File: src/rtl/lsu_pkg.sv
// Shared types and helpers for the load/store unit: FSM states, RV32I size
// encodings, and store-side byte-enable / write-data formatting.
package lsu_pkg;

    typedef enum logic [1:0] {
        IDLE = 2'd0,
        REQ  = 2'd1,
        WAIT = 2'd2
    } lsu_state_t;

    localparam logic [2:0] F3_B  = 3'b000;
    localparam logic [2:0] F3_H  = 3'b001;
    localparam logic [2:0] F3_W  = 3'b010;
    localparam logic [2:0] F3_BU = 3'b100;
    localparam logic [2:0] F3_HU = 3'b101;

    function automatic logic f3_legal(input logic [2:0] f3, input logic [1:0] lane);
        case (f3)
            F3_B, F3_BU: f3_legal = 1'b1;
            F3_H, F3_HU: f3_legal = ~lane[0];
            F3_W:        f3_legal = (lane == 2'b00);
            default:     f3_legal = 1'b0;
        endcase
    endfunction

    function automatic logic [3:0] make_be(input logic [1:0] size, input logic [1:0] lane);
        case (size)
            2'b00:   make_be = 4'b0001 << lane;
            2'b01:   make_be = 4'b0011 << lane;
            default: make_be = 4'b1111;
        endcase
    endfunction

    function automatic logic [31:0] make_wdata(input logic [1:0] size, input logic [31:0] wd);
        case (size)
            2'b00:   make_wdata = {4{wd[7:0]}};
            2'b01:   make_wdata = {2{wd[15:0]}};
            default: make_wdata = wd;
        endcase
    endfunction

endpackage

File: src/rtl/load_formatter.sv
// Selects the addressed byte/halfword lane of a bus read word and
// sign- or zero-extends it according to the load's Funct3.
module load_formatter
    import lsu_pkg::*;
(
    input  logic [2:0]  funct3,
    input  logic [1:0]  lane,
    input  logic [31:0] rdata,
    output logic [31:0] data
);

    logic [7:0]  byte_sel;
    logic [15:0] half_sel;

    always_comb begin
        case (lane)
            2'd0:    byte_sel = rdata[7:0];
            2'd1:    byte_sel = rdata[15:8];
            2'd2:    byte_sel = rdata[23:16];
            default: byte_sel = rdata[31:24];
        endcase
        half_sel = lane[1] ? rdata[31:16] : rdata[15:0];

        case (funct3)
            F3_B:    data = {{24{byte_sel[7]}}, byte_sel};
            F3_BU:   data = {24'b0, byte_sel};
            F3_H:    data = {{16{half_sel[15]}}, half_sel};
            F3_HU:   data = {16'b0, half_sel};
            default: data = rdata;
        endcase
    end

endmodule

File: src/rtl/load_store_unit.sv
// M-stage load/store unit: issues one bus transaction per access, stalls the
// pipeline until the response, and formats load data for writeback.
module load_store_unit
    import lsu_pkg::*;
#(
    parameter int ADDR_W = 32
) (
    input  logic              clk,
    input  logic              rst,
    input  logic              MemReadM,
    input  logic              MemWriteM,
    input  logic [2:0]        Funct3M,
    input  logic [ADDR_W-1:0] ALUResultM,
    input  logic [31:0]       WriteDataM,
    output logic              StallM,
    output logic [31:0]       RdataM,
    output logic              MisalignM,
    output logic              bus_req,
    output logic              bus_we,
    output logic [ADDR_W-1:0] bus_addr,
    output logic [3:0]        bus_be,
    output logic [31:0]       bus_wdata,
    input  logic              bus_gnt,
    input  logic              bus_rvalid,
    input  logic [31:0]       bus_rdata
);

    lsu_state_t        state;
    logic              req_we;
    logic [ADDR_W-1:0] req_addr;
    logic [3:0]        req_be;
    logic [31:0]       req_wdata;
    logic [2:0]        req_f3;
    logic [1:0]        req_lane;
    logic [31:0]       rdata_q;
    logic [31:0]       fmt_data;

    logic              access;
    logic              legal;
    logic [ADDR_W-1:0] new_addr;
    logic [3:0]        new_be;
    logic [31:0]       new_wdata;
    logic              load_done;

    assign access    = MemReadM | MemWriteM;
    assign legal     = f3_legal(Funct3M, ALUResultM[1:0]);
    assign new_addr  = {ALUResultM[ADDR_W-1:2], 2'b00};
    assign new_be    = make_be(Funct3M[1:0], ALUResultM[1:0]);
    assign new_wdata = make_wdata(Funct3M[1:0], WriteDataM);
    assign load_done = (state == WAIT) && bus_rvalid && !req_we;

    load_formatter u_fmt (
        .funct3 (req_f3),
        .lane   (req_lane),
        .rdata  (bus_rdata),
        .data   (fmt_data)
    );

    // Bypass the capture register in the response cycle so WB sees the data without an extra stall.
    assign RdataM = load_done ? fmt_data : rdata_q;

    always_comb begin
        bus_req   = 1'b0;
        bus_we    = 1'b0;
        bus_addr  = '0;
        bus_be    = 4'b0;
        bus_wdata = 32'b0;
        StallM    = 1'b0;
        MisalignM = 1'b0;
        if (!rst) begin
            case (state)
                IDLE: begin
                    if (access && legal) begin
                        bus_req   = 1'b1;
                        StallM    = 1'b1;
                        bus_we    = MemWriteM;
                        bus_addr  = new_addr;
                        bus_be    = new_be;
                        bus_wdata = new_wdata;
                    end else if (access) begin
                        MisalignM = 1'b1;
                    end
                end
                REQ: begin
                    bus_req   = 1'b1;
                    StallM    = 1'b1;
                    bus_we    = req_we;
                    bus_addr  = req_addr;
                    bus_be    = req_be;
                    bus_wdata = req_wdata;
                end
                WAIT: begin
                    StallM    = ~bus_rvalid;
                    bus_we    = req_we;
                    bus_addr  = req_addr;
                    bus_be    = req_be;
                    bus_wdata = req_wdata;
                end
                default: ;
            endcase
        end
    end

    always_ff @(posedge clk or posedge rst) begin
        if (rst) begin
            state     <= IDLE;
            req_we    <= 1'b0;
            req_addr  <= '0;
            req_be    <= 4'b0;
            req_wdata <= 32'b0;
            req_f3    <= 3'b0;
            req_lane  <= 2'b0;
            rdata_q   <= 32'b0;
        end else begin
            case (state)
                IDLE: begin
                    if (access && legal) begin
                        req_we    <= MemWriteM;
                        req_addr  <= new_addr;
                        req_be    <= new_be;
                        req_wdata <= new_wdata;
                        req_f3    <= Funct3M;
                        req_lane  <= ALUResultM[1:0];
                        state     <= bus_gnt ? WAIT : REQ;
                    end
                end
                REQ: begin
                    if (bus_gnt) state <= WAIT;
                end
                WAIT: begin
                    if (bus_rvalid) begin
                        state <= IDLE;
                        if (!req_we) rdata_q <= fmt_data;
                    end
                end
                default: state <= IDLE;
            endcase
        end
    end

endmodule

File: config.mk
export PLATFORM = asap7
export DESIGN_NAME = load_store_unit
export DESIGN_NICKNAME = d
export VERILOG_FILES = /design/src/rtl/lsu_pkg.sv /design/src/rtl/load_formatter.sv /design/src/rtl/load_store_unit.sv
export SDC_FILE = /design/constraint.sdc
export NUM_CORES = 1
export LEC_CHECK = 0
export BUFFER_PORTS_ARGS = -buffer_cell BUFx2_ASAP7_75t_R
export CAP_MARGIN = 15
export CELL_PAD_IN_SITES_DETAIL_PLACEMENT = 1
export CELL_PAD_IN_SITES_GLOBAL_PLACEMENT = 1
export CORE_UTILIZATION = 38
export CORNER = BC
export DETAILED_ROUTE_END_ITERATION = 6
export PLACE_DENSITY = 0.89
export SYNTH_ARGS = -nofsm -noshare
export SYNTH_HDL_FRONTEND = slang
export SYNTH_SLANG_ARGS = --single-unit
File: constraint.sdc
# times in ps, capacitances in fF
create_clock -name clk -period 470 [get_ports clk]
set_clock_uncertainty 15 [all_clocks]
set_input_delay 70.5 -clock clk [delete_from_list [all_inputs] [get_ports clk]]
set_output_delay 70.5 -clock clk [all_outputs]
set_load 10 [all_outputs]
### Yosys cells after proc, flatten, opt, wreduce, memory -nomap -nowiden

Cells that the tools add are included.

| storage, ports and cells | value |
|---|---|
| flip-flop bits (word level) | 106 |
| bits in latches | 0 |
| RAM bits | 0 |
| ROM bits | 0 |
| logic and storage cells | 78 |
| memories | 0 |

| operators by class | value |
|---|---|
| add/subtract/negate cells | 0 |
| multipliers | 0 |
| div/mod/pow operators | 0 |
| magnitude comparators | 0 |
| eq/ne operators | 15 |
| shifts and indexed selects | 2 |
| multiplexer cells | 33 |
| bitwise operators | 4 |
| reduce and logical (&&, ||, !) cells | 16 |

Operators by type and width:

| operator | count |
|---|---|
| 32-bit case mux with 2 select lines | 3 |
| 32-bit two-way mux | 5 |
| 32-bit case mux with 4 select lines | 1 |
| 8-bit case mux with 3 select lines | 1 |
| 16-bit two-way mux | 1 |
| 4-bit case mux with 2 select lines | 2 |
| 3-bit == test, second input constant | 4 |
| 1-bit two-way mux | 9 |
| 2-bit zero test | 4 |
| 2-bit two-way mux | 4 |
| 4-bit two-way mux | 2 |
| 2-bit by 1-bit == test with 1-bit output, second input constant | 3 |
| 3-bit by 1-bit == test with 1-bit output, second input constant | 2 |
| 3-bit zero test | 2 |
| 2-bit != test, second input constant | 3 |
| 1-bit case mux with 3 select lines | 2 |
| 2-bit case mux with 3 select lines | 1 |
| 3-bit AND reduction | 2 |
| 2-bit OR reduction | 3 |
| 2-bit == test, second input constant | 2 |
| 1-bit case mux with 2 select lines | 2 |
| 1-bit by 2-bit << shifter with 4-bit output, first input constant | 1 |
| 2-bit by 2-bit << shifter with 4-bit output, first input constant | 1 |
| 3-bit by 2-bit == test with 1-bit output, second input constant | 1 |
| other kinds (5) | 9 |

### Longest topological paths before layout

Gate-level depths: netlist of run 1.

| depth | value |
|---|---|
| depth after elaboration | 7 |
| gate-level depth with buffers | 7 |
| mapped depth without buffers | 4 |

### Hierarchy

From an unflattened synthesis of run 1, not the netlist that was laid out.

| unflattened totals | value |
|---|---|
| cell total of the unflattened synthesis | 737 |
| area, all modules | 100.573 µm² |

Modules (own cells, without submodules):

| module | instances | cells an instance | area an instance (µm²) | seq. area each (µm²) |
|---|---|---|---|---|
| load_store_unit | 1 | 601 | 86.941 | 40.182 |
| load_formatter | 1 | 136 | 13.632 | 0.000 |

### Least setup slack after synthesis of run 1

No wires, ideal clock.

| timing path | value |
|---|---|
| path kind | input to output |
| start | input port rst |
| end | output port bus_addr[10] |
| arrival time | 446.2 ps |
| required time | 384.5 ps |
| path slack | -61.7 ps |
| stages on the path | 4 |
| path through | INVx1 AND3x2 BUFx2 AO22x1 |

| between the ends | value |
|---|---|
| word-level cells in the longest chain between the ends | 1 |

Ends and longest elaborated chain:

| element | RTL line | RTL |
|---|---|---|
| from (decl) | load_store_unit.sv:9 | `input logic rst,` |
| 32-bit two-way mux | load_store_unit.sv:70 | `if (!rst) begin` |
| to (decl) | load_store_unit.sv:20 | `output logic [ADDR_W-1:0] bus_addr,` |

Every way passes these cells.

### Worst setup path in the final report of run 1

| timing path | value |
|---|---|
| start | register state[1] |
| end | output port bus_addr[2] |

| between the ends | value |
|---|---|
| word-level cells in the longest chain between the ends | 4 |
| elaborated cells on any way between the ends | 6 |
| those cells by class | eq/ne: 2; mux: 2; reduce/logical: 2 |

Ends and longest elaborated chain:

| element | RTL line | RTL |
|---|---|---|
| from (decl) | load_store_unit.sv:28 | `lsu_state_t state;` |
| from (signal assigned) | load_store_unit.sv:124 | `state <= bus_gnt ? WAIT : REQ;` |
| 2-bit == test / 2-bit by 1-bit == test with 1-bit output (equally long branches) | load_store_unit.sv:71 | `case (state)` |
| 2-bit OR reduction (no line) | -- |  |
| 32-bit case mux with 2 select lines (*) | load_store_unit.sv:71 |  |
| 32-bit two-way mux (*) | load_store_unit.sv:70 |  |

Every way passes the cells marked *; elsewhere a longest branch is shown, timed or not.

==> results of run 1 <==
[Yosys cell counts, drive strengths merged]
| cell | instances |
|---|---|
| OAI21 | 14 |
| NAND3 | 1 |
| AOI221 | 2 |
| NAND2 | 51 |
| OR4 | 2 |
| TIELO | 1 |
| OAI22 | 18 |
| AND4 | 2 |
| OA31 | 19 |
| AOI21 | 16 |
| NOR2 | 4 |
| AO32 | 5 |
| AO33 | 1 |
| AO22 | 49 |
| AND3 | 21 |
| INV | 81 |
| AND2 | 47 |
| OR3 | 1 |
| OA211 | 21 |
| XNOR2 | 1 |
| OR2 | 3 |
| AO21 | 86 |
| AO221 | 2 |
| DFFASRHQN | 106 |
| AOI22 | 14 |
| OA21 | 64 |
| TIEHI | 1 |
| BUF | 62 |
[cell type report]
class	count	area share, %
Tie cell	108	3.96
Sequential cell	106	33.7
Tap cell	118	2.89
Clock inverter	6	0.844
Inverter	81	3.00
Timing Repair Buffer	218	13.7
Multi-Input combinational cell	444	41.0
Clock buffer	10	0.832
[logic make-up after synthesis]
logic type,after synthesis
xor+xnor,1
other cells,2
compound gates,311
flops,106
buf+inv,143
simple gates,132
[worst paths after layout]
path | startpoint | to | cells after the start
worst max register to register | state[1]$_DFFE_PP0P_ | req_lane[1]$_DFFE_PP0P_ | 5
min in group asynchronous | rst | req_addr[29]$_DFFE_PP0P_ | 2
worst max-delay path | state[1]$_DFFE_PP0P_ | bus_addr[2] | 4
max in group asynchronous | rst | req_wdata[29]$_DFFE_PP0P_ | 3
worst min register to register | rdata_q[13]$_DFFE_PP0P_ | rdata_q[13]$_DFFE_PP0P_ | 1
worst min-delay path | ALUResultM[9] | req_addr[9]$_DFFE_PP0P_ | 2
[cell usage in the layout (no fill, tap or decap), types with 9 or more instances in the layout]
cell type	n
AND3x1	20
AO21x1	86
AOI22x1	14
INVx1	79
DFFASRHQNx1	106
BUFx4	9
BUFx2	207
OAI22x1	18
TIEHIx1	106
AOI21x1	16
OA31x2	19
OA21x2	64
AND2x2	47
OA211x2	21
OAI21x1	14
AO22x1	39
AO22x2	10
NAND2x1	50
[per-stage QoR]
stage / setup slack (ps) / cell area (sq um) / power, uW / util [%]
finish: 60.8 / 119 / 1970 / 46.8
floorplan: 75.9 / 102 / 1590 / -
global route: 49.6 / 119 / 2020 / 46.8
CTS: 64.4 / 119 / 1980 / 46.8
detailed placement: 91.7 / 117 / 1790 / 46.0
global placement: 97.1 / 117 / 1780 / 46.0
[state kept, by name, summed over array words and instances, names as in the netlist]
signal / flops
rdata_q: 32
req_addr: 30
req_be: 4
req_f3: 3
req_lane: 2
req_wdata: 32
req_we: 1
state: 2
[worst max-delay path, delay by kind of cell, from the launching register on]
kind / cells / cell delay, ps
AO/OA/AOI/OAI: 2 / 103
buffers and inverters: 1 / 26
flip-flops: 1 / 56
AND/OR/NAND/NOR: 1 / 60
[where the power goes]
group	internal [uW]	switching, uW
registers	544	80.5
clock network	59.5	129
logic	414	741
total	1020	950
[per-layer routing]
layer / global-route usage [%] / share of wire, % / up-vias
M1: - / - / 2864
M2: 22.5 / 37 / 4468
M3: 19.7 / 48 / 547
M4: 3.29 / 11 / 111
M5: 2.43 / 3.6 / 0
M6: 0 / 0 / 0
M7: 0 / 0 / -
==> reports/qor.txt, run 1 <==
Yosys warns - 1
CP max stage delay - 64 ps
Area leader, netlist - DFFASRHQNx1
Overall Global Routing Usage - 9.77%
Sequential Area - 40.2 sq um
Root Driver - BUFx4
Least-Margin Pin Slew - 139 ps
Compound-cell area share of the yosys netlist - 37.7%
Drt initial violations - 214
Netlist cell types - 35
Routed len/inst - 2.46 um
Clock Tree Buf Depth - 2
GRT overflow - 0
CTS H-tree depth - 3
Adder-Cell Fraction of Synth Area - 0%
Post-route DRC - 0
CP max FO - 49
Die Ht - 18.0 um
Lkg Pwr - 0.0559 uW
Max cap viols - 0
Nets - 1,073
Post-synthesis sequential area ratio - 41.1%
R2R setup slack - 128 ps
Routability cong. - 0.546
Slew HR - 56.4%
Die W - 18.0 um
Cts repair resizes - 0
Worst skew pair latency - 50 ps
Largest family of logic cells by synthesized area - compound AO/OA/AOI/OAI gates
Fin. Hold Viols - 0
Tmin final - 409 ps
Via Count - 7,990
# clock sinks - 106
Hold buffers post-CTS - 0
DRT Pass-1 Iters - 4
Crit. End Element - output port
Multi-input combinational cell area - 48.9 sq um
Wire length on M4 - 294 um
DIE AREA - 326 sq um
Post-synthesis cell area - 97.8 sq um
Clock slew at reported path FFs - 26 ps
VDD IR max - 6.00 mV
Non-filler cells, final - 1,091
Inserted Diodes - 0
CP Launch Type - register
Vias in the first global route - 7,663
Wl on M2 - 992 um
Global-route wire length before repair - 4080 um
Placed Cells - 1,075
Hold WC Path Type - in2reg
RSZ-0062 raised after global routing - no
Area contributors post-synth - DFFASRHQNx1 41%, AO21x1 7.7%, OA21x2 6.7%, AO22x1 5.2%, NAND2x1 4.5%
Synthesis-stage register bit count - 106
Top-area cell type share of the netlist area - 41.1%
WP data required - 385 ps
Setup CP Type - reg2out
Crit-path cells - OA211x2 > AND3x2 > AO22x1 > BUFx2
Status - complete, no violations
Max Freq - 2440 MHz
WHS - 15.7 ps
Pins over their slew limit - 0
Final WL - 2680 um
Setup tns final - 0 ps
Share of layout cells above drive strength 1 - 41.7%
XOR/XNOR Fraction of Synth Area - 0.164%
Final setup vio count - 0
CP max stage cell - OA211x2
Period utilisation layout - 87.1%
Initial core utilization - 38.4%
Syn Area/Cell - 0.141 sq um
Routed Antenna Nets - 0
Post-CTS setup buffer count - 0
Simple-gate share of the synthesized area - 12.1%
Largest net degree at the start of global routing - 96
CTS tree - built
Syn Inst Count - 695
Core ar. - 255 sq um
WP data arrival - 324 ps
Filler Cell Count - 1,747
Layout area overhead - 21.8%
CTS buffer count - 9
P per Cell Area - 16,500 mW/mm^2
Vias per cell - 7.32
PortBufs - 206
Io pins - 209
Routed length on M3 - 1300 um
Row cnt - 59
Final HPWL DP - 2000 um
Power figures use the tool's default switching activity.
==> run 2, diff against run 1 <==
--- a/config.mk
+++ b/config.mk
@@ -14,4 +14,5 @@
 export DETAILED_ROUTE_END_ITERATION = 6
 export PLACE_DENSITY = 0.89
+export REMOVE_ABC_BUFFERS = 1
 export SYNTH_ARGS = -nofsm -noshare
 export SYNTH_HDL_FRONTEND = slang
--- a/constraint.sdc
+++ b/constraint.sdc
@@ -4,3 +4,3 @@
 set_input_delay 70.5 -clock clk [delete_from_list [all_inputs] [get_ports clk]]
 set_output_delay 70.5 -clock clk [all_outputs]
-set_load 10 [all_outputs]
+set_load 2 [all_outputs]
==> reports/qor.txt, run 2 (synthesis results as in run 1) <==
Vias per cell - 7.37 (+0.70%)
CTS buffer count - 9 (unchanged)
Cts repair resizes - 0 (unchanged)
Period utilisation layout - 86.3% (-0.81 points)
Max Freq - 2470 MHz (+0.94%)
Placed Cells - 1,075 (unchanged)
Die W - 18.0 um (unchanged)
Crit. End Element - output port
Worst Slack Setup Final - 64.6 ps (+3.82 ps)
Global-route wire length before repair - 4090 um (+0.27%)
GRT overflow - 0 (unchanged)
Worst skew pair latency - 51 ps (about the same)
P per Cell Area - 13,900 mW/mm^2 (-16%)
Initial core utilization - 38.4% (unchanged)
Hold WC Path Type - in2reg
Nets - 1,073 (unchanged)
RSZ-0062 raised after global routing - no
CP max FO - 19 (-61%)
Most common cell after layout, fill and taps aside - BUFx2
Row cnt - 59 (unchanged)
Routed len/inst - 2.44 um (-0.67%)
# clock sinks - 106 (unchanged)
Routed Antenna Nets - 0 (unchanged)
Pins over their slew limit - 0 (unchanged)
DRT Pass-1 Iters - 4 (unchanged)
Non-filler cells, final - 1,091 (unchanged)
Clock slew at reported path FFs - 31 ps (+5 ps)
Inserted Diodes - 0 (unchanged)
Minimum setup slack after placement - 72.7 ps (-19.0 ps)
Setup tns final - 0 ps (unchanged)
WHS - 13.0 ps (-2.76 ps)
Largest net degree at the start of global routing - 63 (-34%)
Vias in the first global route - 7,514 (-1.9%)
Final WL - 2670 um (-0.67%)
Routability cong. - 0.552 (+1.2%)
VDD IR max - 4.26 mV (-29%)
Commonest cells after routing, fill and taps aside - 207 x BUFx2, 106 x DFFASRHQNx1, 106 x TIEHIx1
Least-Margin Pin Slew - 151 ps (+11.5 ps)
PortBufs - 206 (unchanged)
Lkg Pwr - 0.0559 uW (-0.13%)
Overall Global Routing Usage - 9.73% (-0.036 points)
Post-CTS setup buffer count - 0 (unchanged)
Final HPWL DP - 1960 um (-1.6%)
Io pins - 209 (unchanged)
Core ar. - 255 sq um (unchanged)
Max cap viols - 0 (unchanged)
Status - complete, no violations
WP data arrival - 320 ps (-4 ps)
Slew HR - 52.8% (-3.6 points)
DIE AREA - 326 sq um (unchanged)
Root Driver - BUFx4
WP data required - 385 ps (about the same)
Post-route DRC - 0 (unchanged)
Biggest regs - rdata_q (32), req_wdata (32), req_addr (30)
Final setup vio count - 0 (unchanged)
Fin. Hold Viols - 0 (unchanged)
Die Ht - 18.0 um (unchanged)
Post-Route Utilization - 46.8% (about the same)
Clock Tree Buf Depth - 2 (unchanged)
Layout area overhead - 21.9% (about the same)
Hold buffers post-CTS - 0 (unchanged)
Tmin final - 405 ps (-3.82 ps)
Drt initial violations - 122 (-43%)
CP Launch Type - register
Setup CP Type - reg2out
CTS tree - built
CTS H-tree depth - 3 (unchanged)
Via Count - 8,046 (+0.70%)
Share of layout cells above drive strength 1 - 41.7% (unchanged)
==> run 2: cell count changes in the layout (fill, tap and decap cells not counted) <==
cell and delta:
BUFx3 +3, BUFx6f -3, CKINVDCx5p33 +2, CKINVDCx6p67 -1, INVx3 -2, INVx4 -1
INVx5 +2
==> run 2: area by class of cell <==
cell class | instances | area [sq um]
Inverter | 81 | 3.57
Timing Repair Buffer | 218 | 16.2
Multi-Input combinational cell | 444 | 48.9
Clock inverter | 6 | 1.27
Tap cell | 118 | 3.44
Sequential cell | 106 | 40.2
Fill cell | 1716 | 135
Tie cell | 108 | 4.72
Clock buffer | 10 | 0.991
==> run 2: stage by stage <==
step	area, sq um	power [uW]
floorplan	97.3	1240
global placement	117	1460
detailed placement	117	1470
CTS	119	1660
global route	119	1710
finish	119	1650
==> run 2: path summary, 6_finish.rpt <==
| check | startpoint | to | slack [ps] | cells after the start |
|---|---|---|---|---|
| max | req_lane[1]$_DFFE_PP0P_ | RdataM[29] | 65 | 5 |
| min | ALUResultM[20] | req_addr[20]$_DFFE_PP0P_ | 13 | 2 |
| max reg2reg | state[1]$_DFFE_PP0P_ | req_addr[31]$_DFFE_PP0P_ | 148 | 5 |
| min reg2reg | rdata_q[9]$_DFFE_PP0P_ | rdata_q[9]$_DFFE_PP0P_ | 22 | 1 |
| max in group asynchronous | rst | rdata_q[6]$_DFFE_PP0P_ | 345 | 3 |
| min in group asynchronous | rst | req_be[1]$_DFFE_PP0P_ | 38 | 3 |
==> run 2: power breakdown <==
part	switching [uW]	total (uW)	internal (uW)	leakage, uW
sequential	85.5	630	544	0.0129
combinational	421	829	408	0.0417
clock	133	193	60.9	0.00125
total	639	1650	1010	0.0559
==> run 2: routing by layer <==
layer  global-route usage (%)  up-vias  wire [um]
M1                          -     2864          -
M2                       22.5     4536        990
M3                       18.8      553       1230
M4                       4.52       89        368
M5                       2.03        4         75
M6                          0        0          0
M7                          0        -          0
==> run 2: worst max-delay path, stage by stage, from the launching register on <==
cell	delay, ps
DFFASRHQNx1	82
INVx2	53
AO221x1	29
OA211x2	43
OA31x2	35
BUFx2	16
==> run 3, diff against run 2 <==
Settings changed: PLACE_DENSITY 0.89 to unset, PLACE_DENSITY_LB_ADDON set to 0.1.
==> reports/qor.txt, run 3 (synthesis results as in run 1) <==
Status - complete, no violations
Multi-input combinational cell area - 48.9 sq um (unchanged)
Post-route cell area - 119 sq um (about the same)
Vias per cell - 7.13 (-3.3%)
Filler Cell Count - 1,790 (+4.3%)
Most common cell after layout, fill and taps aside - BUFx2
CTS H-tree depth - 3 (unchanged)
Worst Slack Setup Final - 67.0 ps (+2.37 ps)
Clock Tree Buf Depth - 2 (unchanged)
Minimum setup slack after placement - 101 ps (+27.8 ps)
Max Freq - 2480 MHz (+0.59%)
Final Power - 1630 uW (-1.1%)
Biggest regs - rdata_q (32), req_wdata (32), req_addr (30)
Via Count - 7,783 (-3.3%)
Io pins - 209 (unchanged)
Largest net degree at the start of global routing - 109 (+73%)
Lkg Pwr - 0.0560 uW (+0.17%)
Hold buffers post-CTS - 0 (unchanged)
Max cap viols - 0 (unchanged)
CTS tree - built
DIE AREA - 326 sq um (unchanged)
Post-CTS setup buffer count - 0 (unchanged)
Setup CP Type - reg2out
Wire length on M4 - 229 um (-38%)
WP data arrival - 318 ps (-2 ps)
VDD IR max - 3.83 mV (-10%)
Non-filler cells, final - 1,091 (unchanged)
Commonest cells after routing, fill and taps aside - 209 x BUFx2, 106 x DFFASRHQNx1, 106 x TIEHIx1
Row cnt - 59 (unchanged)
Worst skew pair latency - 50 ps (about the same)
Hold WC Path Type - in2reg
P per Cell Area - 13,700 mW/mm^2 (-0.96%)
Routed Antenna Nets - 0 (unchanged)
Cts repair resizes - 0 (unchanged)
Routability cong. - 0.550 (-0.52%)
Routed len/inst - 2.37 um (-2.9%)
Die W - 18.0 um (unchanged)
DRT Pass-1 Iters - 4 (unchanged)
Initial core utilization - 38.4% (unchanged)
Sequential Area - 40.2 sq um (unchanged)
Vias in the first global route - 7,560 (+0.61%)
Nets - 1,073 (unchanged)
Overall Global Routing Usage - 9.54% (-0.19 points)
Root Driver - BUFx4
Drt initial violations - 136 (+11%)
Wl on M2 - 983 um (-0.71%)
PortBufs - 206 (unchanged)
WP data required - 385 ps (about the same)
Crit. End Element - output port
Slew HR - 42.0% (-11 points)
Pins over their slew limit - 0 (unchanged)
Global-route wire length before repair - 4000 um (-2.2%)
Least-Margin Pin Slew - 186 ps (+34.6 ps)
DP Area - 117 sq um (+0.15%)
Share of layout cells above drive strength 1 - 41.7% (unchanged)
Final HPWL DP - 1870 um (-4.7%)
CTS buffer count - 9 (unchanged)
Layout area overhead - 21.8% (about the same)
Final WL - 2590 um (-2.9%)
RSZ-0062 raised after global routing - no
Final setup vio count - 0 (unchanged)
Post-route DRC - 0 (unchanged)
Tmin final - 403 ps (-2.37 ps)
CP Launch Type - register
Clock slew at reported path FFs - 26 ps (-6 ps)
# clock sinks - 106 (unchanged)
Inserted Diodes - 0 (unchanged)
Die Ht - 18.0 um (unchanged)
GRT overflow - 0 (unchanged)
Core ar. - 255 sq um (unchanged)
Period utilisation layout - 85.7% (-0.50 points)
CP max FO - 19 (unchanged)
Fin. Hold Viols - 0 (unchanged)
Placed Cells - 1,075 (unchanged)
Routed length on M3 - 1260 um (+2.6%)
[run 3: changes by cell type in the layout (fill, tap and decap cells not counted), sizes merged]
| cell | delta |
|---|---|
| CKINVDC | -1 |
| INV | -1 |
| BUF | +2 |
[run 3: cell type report]
cell class	count	share of cell area [%]
multi-input combinational	444	41.0
sequential	106	33.7
timing repair buffer	218	13.7
tie	108	3.97
inverter	81	3.00
tap	118	2.89
clock buffer	12	0.955
clock inverter	4	0.698
[run 3: per-layer routing]
metal  up-vias  share of wire, %  global-route usage [%]
M7           -                 0                       0
M6           0                 0                       0
M5           0               4.3                    2.62
M4         127               8.8                    3.22
M3         437                49                    19.5
M2        4355                38                    21.4
M1        2864                 -                       -
[run 3: path summary, 6_finish.rpt]
| check | cells past startpoint | end | startpoint | slack [ps] |
|---|---|---|---|---|
| max | 5 | RdataM[29] | req_lane[1]$_DFFE_PP0P_ | 67 |
| min | 2 | req_addr[28]$_DFFE_PP0P_ | ALUResultM[28] | 16 |
| max reg2reg | 4 | rdata_q[26]$_DFFE_PP0P_ | req_lane[1]$_DFFE_PP0P_ | 193 |
| min reg2reg | 1 | rdata_q[2]$_DFFE_PP0P_ | rdata_q[2]$_DFFE_PP0P_ | 22 |
| max in group asynchronous | 3 | rdata_q[22]$_DFFE_PP0P_ | rst | 331 |
| min in group asynchronous | 3 | req_be[0]$_DFFE_PP0P_ | rst | 45 |
[run 3: report_power, final]
part           switching (uW)  internal, uW  total [uW]
combinational             415           409         824
sequential               82.8           544         627
clock                     122          61.7         184
[run 3: stage by stage]
stage                     util, %  hold WS [ps]  TNS [ps]
after floorplan                 -          23.0     -3525
after global placement       46.0          21.3         0
after detailed placement     46.0          22.0         0
after CTS                    46.8          13.8         0
after global routing         46.8          11.8         0
final                        46.8          15.8         0
[run 3: critical path: stages (launching register included)]
cell	delay [ps]
DFFASRHQNx1	83
INVx2	51
AO221x1	29
OA211x2	42
OA31x2	34
BUFx2	16
